File: src/rtl/regfile_writeback_queue.sv
// In-order writeback queue in front of the register file write port.
// Drains one entry per cycle and forwards the youngest queued value to two read ports.
module regfile_writeback_queue #(
    parameter int DATA_W = 32,
    parameter int ADDR_W = 4,
    parameter int DEPTH  = 4
) (
    input  logic              clk,
    input  logic              rst_n,
    input  logic              in_valid,
    output logic              in_ready,
    input  logic [ADDR_W-1:0] in_rd,
    input  logic [DATA_W-1:0] in_data,
    input  logic              drain_en,
    output logic              wen,
    output logic [ADDR_W-1:0] write_Rd,
    output logic [DATA_W-1:0] write_data,
    input  logic [ADDR_W-1:0] fwd_Ra,
    input  logic [ADDR_W-1:0] fwd_Rb,
    output logic              fwd_hit_a,
    output logic [DATA_W-1:0] fwd_data_a,
    output logic              fwd_hit_b,
    output logic [DATA_W-1:0] fwd_data_b,
    output logic [ADDR_W:0]   pending
);

    localparam int PTR_W = $clog2(DEPTH);
    localparam int CNT_W = ADDR_W + 1;

    logic [ADDR_W-1:0] rd_q   [DEPTH];
    logic [DATA_W-1:0] data_q [DEPTH];

    logic [PTR_W-1:0] head_q, head_d;
    logic [PTR_W-1:0] tail_q, tail_d;
    logic [CNT_W-1:0] count_q, count_d;

    logic push, pop, not_empty;
    logic hit_a, hit_b;
    logic [DATA_W-1:0] dat_a, dat_b;

    assign not_empty = (count_q != '0);
    assign in_ready  = rst_n && (count_q != CNT_W'(DEPTH));
    // Register 0 is hardwired zero: the request handshakes but never occupies an entry.
    assign push      = in_valid && in_ready && (in_rd != '0);
    assign wen       = rst_n && drain_en && not_empty;
    assign pop       = wen;

    assign write_Rd   = (rst_n && not_empty) ? rd_q[head_q]   : '0;
    assign write_data = (rst_n && not_empty) ? data_q[head_q] : '0;
    assign pending    = count_q;

    always_comb begin
        head_d  = pop  ? head_q + PTR_W'(1) : head_q;
        tail_d  = push ? tail_q + PTR_W'(1) : tail_q;
        count_d = count_q;
        case ({push, pop})
            2'b10:   count_d = count_q + CNT_W'(1);
            2'b01:   count_d = count_q - CNT_W'(1);
            default: count_d = count_q;
        endcase
    end

    always_ff @(posedge clk) begin
        if (!rst_n) begin
            head_q  <= '0;
            tail_q  <= '0;
            count_q <= '0;
        end else begin
            head_q  <= head_d;
            tail_q  <= tail_d;
            count_q <= count_d;
        end
    end

    // Entry storage is never reset; occupancy is tracked solely by the pointers and count.
    always_ff @(posedge clk) begin
        if (push) begin
            rd_q[tail_q]   <= in_rd;
            data_q[tail_q] <= in_data;
        end
    end

    // Walk oldest to youngest so the last match seen is the youngest pending write.
    always_comb begin
        logic [PTR_W-1:0] idx;
        idx   = '0;
        hit_a = 1'b0;
        hit_b = 1'b0;
        dat_a = '0;
        dat_b = '0;
        for (int i = 0; i < DEPTH; i++) begin
            idx = head_q + PTR_W'(i);
            if (CNT_W'(i) < count_q) begin
                if ((fwd_Ra != '0) && (rd_q[idx] == fwd_Ra)) begin
                    hit_a = 1'b1;
                    dat_a = data_q[idx];
                end
                if ((fwd_Rb != '0) && (rd_q[idx] == fwd_Rb)) begin
                    hit_b = 1'b1;
                    dat_b = data_q[idx];
                end
            end
        end
    end

    assign fwd_hit_a  = rst_n && hit_a;
    assign fwd_data_a = (rst_n && hit_a) ? dat_a : '0;
    assign fwd_hit_b  = rst_n && hit_b;
    assign fwd_data_b = (rst_n && hit_b) ? dat_b : '0;

endmodule

File: config.mk
export PLATFORM = ihp-sg13g2
export DESIGN_NAME = regfile_writeback_queue
export DESIGN_NICKNAME = d
export VERILOG_FILES = /design/src/rtl/regfile_writeback_queue.sv
export SDC_FILE = /design/constraint.sdc
export NUM_CORES = 1
export LEC_CHECK = 0
export ABC_AREA = 1
export BUFFER_PORTS_ARGS = -buffer_cell sg13g2_buf_2
export CORE_MARGIN = 20
export CORE_UTILIZATION = 45
export DETAILED_ROUTE_END_ITERATION = 8
export SYNTH_ARGS = -nofsm -noshare
export SYNTH_HDL_FRONTEND = slang
export SYNTH_SLANG_ARGS = --single-unit
File: constraint.sdc
create_clock -name clk -period 2 [get_ports clk]
set_input_delay 0.3 -clock clk [delete_from_list [all_inputs] [get_ports clk]]
set_output_delay 0.3 -clock clk [all_outputs]
set_load 0.02 [all_outputs]
== Word-level counts from Yosys, hierarchy flattened ==
Memory sizes are Yosys's and may differ from the RTL's. A register that Yosys moved wholly into a read port is not among the register bits.
Cells that the tools add are included.

* Register bits: 9
* Bits in latches: 0
* Memory bits (writable): 144
* ROM bits: 0
* Output and inout port bits: 109
* Word-level logic and storage cells: 90
* Memories kept: 2

* Add/sub/neg operators: 6
* $mul: 0
* Div/mod/pow operators: 0
* Magnitude comparators: 4
* Equality and inequality tests: 11
* Shift operators: 0
* Multiplexer cells: 43
* Bitwise operators: 0
* Reductions and logical operators: 21

{| class="wikitable"
|+ Memories
! name !! words !! width !! rd ports !! clocked after memory_dff !! write ports !! RTL line !! RTL
|-
| data_q || 4 || 32 || 4 || 1 || 1 || 31 || <nowiki>logic [DATA_W-1:0] data_q [DEPTH];</nowiki>
|-
| rd_q || 4 || 4 || 4 || 1 || 1 || 30 || <nowiki>logic [ADDR_W-1:0] rd_q [DEPTH];</nowiki>
|}

{| class="wikitable"
|+ Operators by type and width
! cell !! number
|-
| 2-to-1 mux 32 bit || 19
|-
| equality test 4 bit || 8
|-
| 2-to-1 mux 1 bit || 18
|-
| logical AND 1 bit || 16
|-
| nonzero test 4 bit || 3
|-
| less-than comparator 1 x 5 -> 1 bit (first input constant) || 2
|-
| less-than comparator 2 x 5 -> 1 bit (first input constant) || 2
|-
| one-hot mux 5 bit (2 select lines) || 1
|-
| 2-to-1 mux 2 bit || 4
|-
| adder 5 x 1 -> 5 bit (second input constant) || 1
|-
| inequality test 5 x 3 -> 1 bit (second input constant) || 1
|-
| nonzero test 5 bit || 1
|-
| subtractor 5 x 1 -> 5 bit (second input constant) || 1
|-
| adder 2 x 1 -> 2 bit (second input constant) || 2
|-
| adder 2 bit (second input constant) || 2
|-
| 2-to-1 mux 4 bit || 1
|-
| equality test 2 x 1 -> 1 bit (second input constant) || 1
|-
| equality test 2 bit (second input constant) || 1
|-
| nonzero test 2 bit || 1
|}

== Longest topological paths before layout ==
Gate-level depths: netlist (run 1).

* Word-level depth: 12
* Gate-level depth with buffers: 18
* Mapped depth without buffers: 14

== Worst setup path before layout (run 1) ==
No wires, ideal clock.

* Path type: register to output
* Start point: register head_q[0]
* End point: output fwd_data_b[25]
* Arrival: 1.447 ns
* Data required time: 1.700 ns
* Slack: 0.253 ns
* Cell stages (with the launch flop): 15
* Path buffers: 5
* Cells stage by stage: dfrbpq_1 -> buf_16 -> xnor2_1 -> buf_8 -> buf_8 -> o21ai_1 -> xnor2_1 -> nand2_2 -> nor2_2 -> nor2_2 -> nand2_2 -> buf_8 -> buf_16 -> nand3_1 -> a21oi_1

* Longest elaborated chain between the ends: 12

{| class="wikitable"
|+ RTL lines
! element !! RTL line !! RTL
|-
| from (decl) || 33 || <nowiki>logic [PTR_W-1:0] head_q, head_d;</nowiki>
|-
| from (signal assigned) || 65 || <nowiki>head_q <= '0;</nowiki>
|-
| from (signal assigned) || 69 || <nowiki>head_q <= head_d;</nowiki>
|-
| adder 2 x 1 -> 2 bit || 92 || <nowiki>idx = head_q + PTR_W'(i);</nowiki>
|-
| memory read (4 x 4 bit) || n/a ||
|-
| equality test 4 bit || 98 || <nowiki>if ((fwd_Rb != '0) && (rd_q[idx] == fwd_Rb)) begin</nowiki>
|-
| logical AND 1 bit || 98 ||
|-
| 2-to-1 mux 1 bit || 98 ||
|-
| 2-to-1 mux 1 bit || 93 || <nowiki>if (CNT_W'(i) < count_q) begin</nowiki>
|-
| 2-to-1 mux 1 bit || 98 ||
|-
| 2-to-1 mux 1 bit || 93 ||
|-
| 2-to-1 mux 1 bit || 98 ||
|-
| 2-to-1 mux 1 bit || 93 ||
|-
| logical AND 1 bit || 109 || <nowiki>assign fwd_data_b = (rst_n && hit_b) ? dat_b : '0;</nowiki>
|-
| 2-to-1 mux 32 bit (*) || 109 ||
|-
| to (decl) || 23 || <nowiki>output logic [DATA_W-1:0] fwd_data_b,</nowiki>
|}

Mark *: on every way between the ends. The rest lies on a longest branch, timed or not.

== Worst setup path in the final report (run 1) ==
* Start point: register head_q[0]
* End point: output fwd_data_b[20]

The elaborated chain is that of the path after synthesis.

==> reports/metrics.csv, run 1 <==
stage;metric;value;unit
yosys;synth unique cells;30;
grt;vias in the first global route;16200;
run_status;status;finished, violations left;
timing;Clock Skews;0.00747;ns
final_layout;share of the core filled with cells;58.1;%
clock_network;Skew-Pair Late Insertion Delay;0.38;ns
clock_network;Worst-path clk slew;0.03;ns
floorplan;core area;0.0576;mm2
final_layout;Finished Cell Area;0.0335;mm2
clock_network;cts hold-fix bufs;0;
timing;f_max;423;MHz
place;Placed Area;0.0298;mm2
drt;Via-to-Cell Ratio;5.82;
yosys;yosys warns;1;
yosys;synth top area cells;dfrbpq_1 29%, nand2_1 20%, o21ai_1 11%, nor2_1 6.9%, nand3_1 5.9%;
yosys;Cells after Synth;2375;
yosys;syn_area_per_cell;11.1;um2
worst_setup_path;Startpoint Class;flip-flop;
drt;Iter 0 DRT Violations;1208;
worst_setup_path;Crit. End Element;primary output;
drt;Residual DRC;0;
floorplan;Initial Util;45.9;%
grt;largest net degree at the start of global routing;17;
place;port buffer count;156;
worst_setup_path;worst setup path startpoint;head_q[0];
hold_path;HP Class;in -> reg;
power;Max IR drop VDD;12400;uV
yosys;top-area cell type share of the netlist area;28.7;%
worst_setup_path;Critical Path RT;1.70;ns
grt;grt total ovfl;0;
run;max cap viols;0;
timing;Period Utilization, post-route;118;%
timing;final setup margin;-0.365;ns
drt;Final ANT Viol Nets;0;
place;Place WS;-0.123;ns
clock_network;CTS root buf;buf_8;
final_layout;share of cells above drive strength 1;19.4;%
timing;max_slew headroom;84.0;%
place;DPL Wire Length;55.7;mm
final_layout;ANT cells;0;
final_layout;P&R area growth vs syn;26.7;%
yosys;mapped cell area;0.0264;mm2
timing;Worst-Margin Slew;0.400;ns
timing;final hold slack;0.0988;ns
clock_network;CTS Sinks;155;
floorplan;Die Footprint;0.0797;mm2
final_layout;NumNets Final;2952;
clock_network;H-tree Lvls;5;
timing;Fin. Hold Viols;0;
worst_setup_path;WS Path Type;reg -> out;
timing;fin crit period;2.36;ns
yosys;area leader, netlist;dfrbpq_1;
drt;DR WL/cell;24.1;um
timing;pins over their fanout limit;1;
worst_setup_path;FF-to-FF Start;pending[3];
floorplan;# rows;63;
drt;drt first pass iters;5;
grt;GRT Util Overall;11.3;%
timing;final setup violating endpoints;66;
power;Power Density;365;mW/mm2
clock_network;CTS tree;done;
worst_setup_path;CP max FO;8;
grt;antenna violations before repair;0;
run_status;failing checks;fanout limit, setup timing;
timing;RSZ-0062 raised after global routing;true;
drt;final WL;70.0;mm
drt;via count;16900;
clock_network;Clock Path Buffers;3;
yosys;register area share after synthesis;28.7;%
floorplan;Die W;282;um
worst_setup_path;critical path data arrival time;2.06;ns
clock_network;CTS buffer count;49;
timing;Final TNS setup;-20.26;ns
floorplan;tap cells;0;
hold_path;Hold Path Origin;in_data[7];
floorplan;Die Y;282;um
place;RD Place Congestion;0.533;
yosys;register bit total from synthesis;155;
timing;pins over their slew limit;0;
power;LEAKAGE;1720;nW
floorplan;IO Pins;157;
grt;first-pass GRT wire length;108;mm
[cell type report]
| class | instances | area (um2) |
|---|---|---|
| clock inverters | 5 | 27.2 |
| inverters | 235 | 1320 |
| clock buffers | 49 | 1500 |
| repair buffers | 522 | 6510 |
| flip-flops and latches | 155 | 7600 |
| multi-input cells | 1786 | 15400 |
| tie cells | 155 | 1120 |
| fillers | 3379 | 24100 |
[where the power goes]
part | total [mW] | internal, mW | switching (mW)
Sequential | 5.25 | 4.91 | 0.336
Combinational | 3.43 | 1.30 | 2.13
Clock | 3.54 | 2.38 | 1.16
[path summary, 6_finish.rpt]
path / to / slack [ns] / cells after the start
min: data_q[3][7] / 0.1 / 3
max reg2reg: data_q[1][0] / 0.23 / 11
min reg2reg: data_q[2][17] / 0.29 / 2
max: fwd_data_b[20] / -0.36 / 17
[what timing repair did]
item | in CTS | in global routing
endpoints found under the setup margin | 93 | 121
setup buffers | 21 | 13
gates resized for setup | 197 | 86
pin swaps | 51 | 30
[routing by layer]
metal,routed length [um],global-route usage [%],vias to the layer above
Metal1,-,-,8590
Metal2,35300,28.0,7580
Metal3,30300,18.1,729
Metal4,4320,0.194,18
Metal5,70,0,-
[cells in the final DEF (no fill, tap or decap), drive strengths merged, types with 2 or more instances in the layout]
cell type / synthesis / layout
nand2: 722 / 722
buf: 198 / 571
o21ai: 313 / 313
nor2: 261 / 261
inv: 235 / 240
a21oi: 209 / 209
nand3: 171 / 171
tiehi: 1 / 155
dfrbpq: 155 / 155
nand2b: 39 / 39
a22oi: 32 / 32
xnor2: 18 / 18
nor2b: 11 / 11
nor3: 4 / 4
nor4: 2 / 2
[state kept, by name (all words and copies together), names as in the netlist, named ones only]
signal and flops:
head_q 2, pending 5, tail_q 2, data_q 128, rd_q 16
[cell families after synthesis]
kind of cell / share of synthesized area (%)
other cells: 0.0275
compound gates: 20.1
flops: 28.7
simple gates: 35.4
xor+xnor: 1.04
buf+inv: 14.7
[through the flow]
step,power (mW),instances
global route,12.8,2907
CTS,12.1,2899
detailed placement,8.39,2826
floorplan,7.47,2529
global placement,8.28,2825
finish,12.2,2907
[worst max-delay path, stage by stage, from the launching register on]
cell      delay, ns
dfrbpq_2       0.20
buf_8          0.10
inv_8          0.04
buf_1          0.10
nand2b_1       0.08
nand3_1        0.09
nand2_1        0.09
nand2_1        0.05
nand2_1        0.05
nor2_1         0.07
nor2b_2        0.17
nor2_2         0.07
nand2_2        0.08
buf_8          0.12
buf_16         0.08
nand3_1        0.08
a21oi_2        0.12
buf_8          0.11
[cells in the mapped netlist, drive strengths merged]
cell,number
nand2,722
nand3b,1
nor2b,11
buf,198
inv,235
nor4,2
nor3,4
o21ai,313
tiehi,1
a22oi,32
a21oi,209
xnor2,18
xor2,1
dfrbpq,155
nor2,261
nand2b,39
and3,1
nand3,171
nand4,1
Note: power is estimated with default switching activity, not from simulation.
==> run 2: changes to the inputs <==
--- a/config.mk
+++ b/config.mk
@@ -9,4 +9,5 @@
 export BUFFER_PORTS_ARGS = -buffer_cell sg13g2_buf_2
-export CORE_MARGIN = 20
+export CORE_MARGIN = 25
 export CORE_UTILIZATION = 45
+export CTS_CLUSTER_DIAMETER = 200
 export DETAILED_ROUTE_END_ITERATION = 8
==> constraint.sdc (replaced) <==
create_clock -name clk -period 2 [get_ports clk]
set_input_delay 0.2 -clock clk [delete_from_list [all_inputs] [get_ports clk]]
set_output_delay 0.2 -clock clk [all_outputs]
set_load 0.02 [all_outputs]
==> run 2 against run 1 <==
  * The flow still finishes with violations (fanout limit, setup timing)
  * Clock skew fell by 0.0011 ns
  * Critical path depth fell by 2
  * Hold slack got worse by 0.081 ns
  * Core utilization rose by 1.3 points
  * Combinational power rose by 1%
  * Setup slack improved by 0.12 ns
  * Sequential share of layout area fell by 0.44 points
  * Final cell count rose by 0.93%
  * Fmax rose by 5.2%
  * Routed wire length rose by 3.0%
  * Power rose by 0.20%
  * Critical endpoint is now fwd_data_a[20]
  * Highest routed layer unchanged
==> reports/metrics.csv, run 2 (same netlist as run 1, synthesis figures left out) <==
stage;metric;value;unit
run_status;status;finished, violations left;
run_status;failing checks;fanout limit, setup timing;
hold_path;HP Class;in -> reg;
worst_setup_path;Critical Path RT;1.80;ns
timing;Clock Skews;0.00635;ns
drt;Final ANT Viol Nets;0;
timing;Period Utilization, post-route;112;%
final_layout;# fillers;3355;
power;switching share of power;29.8;%
final_layout;share of cells above drive strength 1;19.8;%
timing;pins over their fanout limit;1;
drt;Residual DRC;0;
place;port buffer count;156;
place;RD Place Congestion;0.535;
power;LEAKAGE;1680;nW
power;switching power;3.64;mW
grt;vias in the first global route;16200;
final_layout;Top reg by flops;data_q;
grt;grt total ovfl;0;
power;Power Density;359;mW/mm2
drt;final WL;72.1;mm
final_layout;ANT cells;0;
timing;f_max;445;MHz
floorplan;# rows;63;
power;Pint;8.60;mW
timing;Worst-Margin Slew;0.512;ns
floorplan;tap cells;0;
worst_setup_path;critical path data arrival time;2.05;ns
timing;fin crit period;2.25;ns
final_layout;max reg flops;128;
final_layout;NumNets Final;2979;
place;Place WS;-0.0348;ns
drt;drt first pass iters;5;
timing;RSZ-0062 raised after global routing;true;
clock_network;CTS buffer count;49;
floorplan;Die W;292;um
final_layout;commonest cells after routing, fill and taps aside;618 x nand2_1, 313 x o21ai_1, 243 x nor2_1;
timing;final setup margin;-0.247;ns
clock_network;CTS Sinks;155;
drt;Iter 0 DRT Violations;1068;
worst_setup_path;worst setup path startpoint;head_q[1];
worst_setup_path;FF-to-FF Start;pending[1];
timing;final setup violating endpoints;64;
grt;largest net degree at the start of global routing;17;
clock_network;H-tree Lvls;5;
timing;final hold slack;0.0180;ns
clock_network;Clock Path Buffers;3;
final_layout;leading cell type in the layout, fill and taps excluded;nand2_1;
floorplan;Initial Util;45.9;%
drt;via count;17000;
timing;pins over their slew limit;0;
power;clock power share;28.8;%
final_layout;share of the core filled with cells;59.3;%
clock_network;Worst-path clk slew;0.03;ns
place;DPL Wire Length;57.2;mm
floorplan;core area;0.0575;mm2
place;Placed Area;0.0296;mm2
drt;DR WL/cell;24.6;um
power;Seq pwr share;42.9;%
final_layout;P&R area growth vs syn;29.2;%
power;Max IR drop VDD;13800;uV
clock_network;CTS tree;done;
clock_network;Skew-Pair Late Insertion Delay;0.38;ns
floorplan;Die Y;292;um
worst_setup_path;Crit. End Element;primary output;
floorplan;IO Pins;157;
hold_path;WHS Path Cells;3;
grt;antenna violations before repair;0;
worst_setup_path;Startpoint Class;flip-flop;
grt;GRT Util Overall;10.9;%
worst_setup_path;Register-to-Register Path Depth;8;
timing;Final TNS setup;-12.23;ns
hold_path;Hold Path Origin;in_data[24];
grt;first-pass GRT wire length;110;mm
clock_network;CTS root buf;buf_8;
run;max cap viols;0;
worst_setup_path;CP max FO;8;
timing;Fin. Hold Viols;0;
drt;Via-to-Cell Ratio;5.79;
worst_setup_path;WS Path Type;reg -> out;
timing;max_slew headroom;79.6;%
power;power share of the combinational group;28.3;%
final_layout;Finished Cell Area;0.0341;mm2
floorplan;Die Footprint;0.0854;mm2
==> run 2: cell count changes in the layout (fill, tap and decap cells not counted), sizes merged <==
cell,previous run,this run
dlygate4sd3,0,32
buf,571,566
==> run 2: per-stage QoR <==
stage	std cells	power, mW
floorplan	2529	7.47
global placement	2808	8.31
detailed placement	2808	8.39
CTS	2931	12.1
global route	2934	12.8
finish	2934	12.2
==> run 2: worst paths after layout <==
path	endpoint	slack, ns
setup / recovery	fwd_data_a[20]	-0.25
hold / removal	data_q[3][24]	0.02
setup reg to reg	rd_q[0][2]	0.24
hold reg to reg	data_q[2][26]	0.29
==> run 2: critical path, cell delays in order (launching register included) <==
cell,delay [ns]
dfrbpq_2,0.21
xnor2_1,0.12
buf_2,0.12
buf_2,0.12
nand2_1,0.06
o21ai_1,0.08
xnor2_1,0.13
nand2_2,0.07
nor2_2,0.11
nor2_2,0.06
nand2_2,0.06
buf_8,0.11
buf_16,0.08
nand3_1,0.08
a21oi_2,0.13
buf_8,0.11
==> run 2: metal layers <==
metal | share of wire [%] | GRT usage, % | vias up | wire, um
Metal3 | 43 | 17.2 | 595 | 31300
Metal4 | 4.7 | 0.272 | 10 | 3380
Metal5 | 0.085 | 0 | - | 61
Metal1 | - | - | 8629 | -
Metal2 | 52 | 27.1 | 7761 | 37400
==> run 2: power groups by stage <==
| stage | Clock (mW) | Combinational (mW) | Sequential (mW) |
|---|---|---|---|
| floorplan | 0 | 2.33 | 5.15 |
| global placement | 0 | 3.05 | 5.26 |
| detailed placement | 0 | 3.11 | 5.28 |
| CTS | 3.55 | 3.34 | 5.25 |
| global route | 3.70 | 3.84 | 5.31 |
| finish | 3.52 | 3.47 | 5.25 |
==> run 2: repair_timing <==
item,in CTS,in global routing
setup buffers,39,11
pin swaps,58,52
endpoints found under the hold margin,31,1
setup endpoints to repair,93,106
gates resized for setup,226,94
cloned,0,0
hold buffers,31,1
==> run 2: final cells by class <==
class	instances	area, um2	share of cell area [%]
inverter	235	1320	3.86
multi-input combinational	1786	15400	45.2
clock buffer	49	1500	4.41
tie	155	1120	3.30
timing repair buffer	549	7140	20.9
sequential	155	7600	22.3
clock inverter	5	27.2	0.0798
==> run 3: changes to the inputs <==
- ABC_AREA: 1 -> unset
==> run 3 against run 2 <==
  * The run still ends with fanout limit, setup timing unresolved
  * Routed wire length shrank 22%
  * Clock skew increased by 0.0054 ns
  * Area after synthesis fell by 14%
  * Non-clock buffer count down 111
  * Final area shrank 15%
  * Sequential cell count stayed put
  * Global-route usage shrank 1.2 points
  * Register-to-register slack better by 0.02 ns
  * Die area is 12% lower
  * Combinational power grew 8.6%
  * Critical endpoint is now fwd_data_a[14]
  * Power up 7.2%
  * Synthesized cell count down 49%
==> reports/metrics.csv, run 3 <==
stage;metric;value;unit
run_status;failing checks;fanout limit, setup timing;
final_layout;NumNets Final;1742;
hold_path;WHS Path Cells;2;
place;DPL Wire Length;43.6;mm
timing;final setup violating endpoints;66;
yosys;Main synth FF type;dfrbpq_1;
final_layout;P&R area growth vs syn;28.5;%
power;switching power;3.34;mW
final_layout;max reg flops;128;
grt;antenna violations before repair;0;
timing;final setup margin;-0.468;ns
power;power share of the combinational group;28.8;%
worst_setup_path;Top cell by count, worst path;buf_2;
hold_path;Hold Path Origin;in_data[19];
clock_network;Worst-path clk slew;0.03;ns
yosys;count leader, synth;mux2_1;
place;RD Place Congestion;0.544;
yosys;synth unique cells;37;
worst_setup_path;FF-to-FF Start;pending[0];
yosys;simple-gate portion of the synthesized area;9.93;%
timing;Period Utilization, post-route;123;%
yosys;syn_area_per_cell;18.8;um2
timing;RSZ-0062 raised after global routing;true;
yosys;synth top area cells;dfrbpq_1 34%, mux2_1 19%, mux4_1 13%, a21oi_1 3.7%, buf_2 2.9%;
yosys;xor/xnor cell area share of the yosys netlist;2.18;%
yosys;yosys warns;1;
clock_network;CTS Sinks;155;
grt;GRT Util Overall;9.66;%
worst_setup_path;Critical Path Max Stage Delay;0.27;ns
floorplan;Die W;274;um
timing;pins over their fanout limit;1;
clock_network;Clock Path Buffers;3;
clock_network;CTS buffer count;49;
grt;grt total ovfl;0;
floorplan;core area;0.0490;mm2
timing;pins over their slew limit;0;
yosys;largest family of logic cells by synthesized area;multiplexers;
floorplan;Initial Util;46.2;%
clock_network;Skew-Pair Late Insertion Delay;0.38;ns
timing;max_slew headroom;88.7;%
yosys;register bit total from synthesis;155;
clock_network;CTS root buf;buf_8;
yosys;area leader, netlist;dfrbpq_1;
final_layout;share of cells above drive strength 1;26.3;%
timing;Worst-Margin Slew;0.282;ns
floorplan;IO Pins;157;
timing;fin crit period;2.47;ns
floorplan;# rows;58;
worst_setup_path;Startpoint Class;flip-flop;
drt;Iter 0 DRT Violations;673;
power;Seq pwr share;44.4;%
timing;Fin. Hold Viols;0;
drt;final WL;56.6;mm
grt;first-pass GRT wire length;85.3;mm
hold_path;HP Class;in -> reg;
place;placed insts;1614;
yosys;mux contribution to synthesized area;32.8;%
final_layout;FF/Latch Area;0.00760;mm2
place;Placed Area;0.0261;mm2
yosys;mapped cell area;0.0227;mm2
drt;Final ANT Viol Nets;0;
power;LEAKAGE;1480;nW
yosys;top-area cell type share of the netlist area;33.5;%
yosys;top post-synthesis cells by count;242 x mux2_1, 155 x dfrbpq_1, 93 x a21oi_1;
yosys;Cells after Synth;1203;
hold_path;Min-Delay Endpoint;data_q[1][19];
final_layout;leading cell type in the layout, fill and taps excluded;mux2_1;
drt;Residual DRC;0;
worst_setup_path;Register-to-Register Path Depth;8;
clock_network;H-tree Lvls;5;
power;clock power share;26.8;%
timing;f_max;405;MHz
yosys;register area share after synthesis;33.5;%
clock_network;CTS tree;done;
worst_setup_path;critical path data arrival time;2.27;ns
worst_setup_path;R2R Path End;data_q[0][12];
power;switching share of power;25.4;%
worst_setup_path;CP max FO;8;
drt;Via-to-Cell Ratio;6.46;
worst_setup_path;CP cell instances;mux4_1 -> buf_2 -> buf_2 -> or2_1 -> a221oi_1 -> nand4_1 -> buf_2 -> buf_4 -> buf_8 -> o21ai_1 -> a21o_1 -> a21oi_2 -> buf_2;
power;Max IR drop VDD;5600;uV
floorplan;tap cells;0;
final_layout;ANT cells;0;
place;port buffer count;156;
final_layout;commonest cells after routing, fill and taps aside;242 x mux2_1, 195 x buf_2, 155 x tiehi;
grt;vias in the first global route;11500;
worst_setup_path;family with the most delay on the worst path;buffers and inverters;
power;Pint;9.79;mW
floorplan;Die Footprint;0.0753;mm2
run;max cap viols;0;
timing;Clock Skews;0.0118;ns
worst_setup_path;WS Path Type;reg -> out;
worst_setup_path;R2R setup slack;0.26;ns
final_layout;Top reg by flops;data_q;
final_layout;multi-input logic area;0.0133;mm2
yosys;Compound-Gate Fraction of Synth Area;13.1;%
final_layout;Finished Cell Area;0.0291;mm2
worst_setup_path;Buf/Inv on CP;6;
power;Power Density;451;mW/mm2
worst_setup_path;CP max-delay cell;mux4_1;
drt;via count;11000;
drt;DR WL/cell;33.3;um
worst_setup_path;Crit. End Element;primary output;
worst_setup_path;Critical Path RT;1.80;ns
final_layout;# fillers;2499;
drt;drt first pass iters;5;
final_layout;post-route insts no fill;1697;
floorplan;Die Y;274;um
run_status;status;finished, violations left;
grt;largest net degree at the start of global routing;17;
## run 3: worst register-to-register path, delay by kind of cell, from the launching register on
kind / cells / stage delay (ns)
buffers and inverters: 3 / 0.54
AND/OR/NAND/NOR: 3 / 0.54
AO/OA/AOI/OAI: 1 / 0.16
multiplexers: 1 / 0.18
flip-flops: 1 / 0.19
## run 3: cells by family after synthesis
kind of cell	Yosys count
AND/OR/NAND/NOR	233
other	1
buffers and inverters	190
multiplexers	322
flip-flops	155
AO/OA/AOI/OAI	268
XOR/XNOR	34
## run 3: worst max-delay path by stage
| stage | startpoint | to | slack, ns | cells after the start |
|---|---|---|---|---|
| after detailed placement | head_q[0] | fwd_data_b[16] | -0.27 | 11 |
| final | head_q[0] | fwd_data_a[14] | -0.47 | 13 |
| after global placement | head_q[0] | fwd_data_b[16] | -0.25 | 11 |
| after floorplan | head_q[0] | fwd_data_b[23] | 0.23 | 11 |
| after CTS | head_q[0] | fwd_data_b[16] | -0.45 | 13 |
| after global routing | head_q[0] | fwd_data_a[27] | -0.59 | 13 |
## run 3: what timing repair did
action,4_1_cts,5_1_grt
hold buffers,0,0
setup endpoints to repair,95,77
gates cloned,0,0
pin swaps,32,17
gates resized for setup,134,32
setup buffers,21,8
## run 3: cell type report
class	count	area share, %
Tie cell	155	3.86
Timing Repair Buffer	438	18.3
Inverter	38	0.742
Clock inverter	5	0.0935
Multi-Input combinational cell	857	45.7
Clock buffer	49	5.17
Sequential cell	155	26.1
## run 3: per-stage QoR
stage / total power [mW] / utilization [%] / setup slack (ns) / TNS, ns / hold slack, ns
floorplan: 8.42 / - / 0.234 / 0 / 0.287
global placement: 9.32 / 53.3 / -0.253 / -6.15 / 0.331
detailed placement: 9.39 / 53.3 / -0.272 / -6.00 / 0.336
CTS: 13.1 / 58.7 / -0.448 / -25.72 / 0.00975
global route: 13.7 / 59.4 / -0.585 / -35.73 / 0.00280
finish: 13.1 / 59.4 / -0.468 / -26.26 / 0.0406
## run 3: metal layers
metal / share of wire [%] / GRT usage (%) / wire length (um) / up-vias
Metal1: - / - / - / 5468
Metal2: 50 / 23.3 / 28500 / 5105
Metal3: 45 / 15.7 / 25500 / 377
Metal4: 4.4 / 0.399 / 2470 / 11
Metal5: 0.29 / 0.0587 / 164 / -
## run 3: power by group through the flow
stage	Clock (mW)	Combinational (mW)	Sequential (mW)
after floorplan	0	2.80	5.62
after global placement	0	3.50	5.82
after detailed placement	0	3.53	5.86
after CTS	3.55	3.69	5.83
after global routing	3.70	4.06	5.92
final	3.52	3.77	5.83
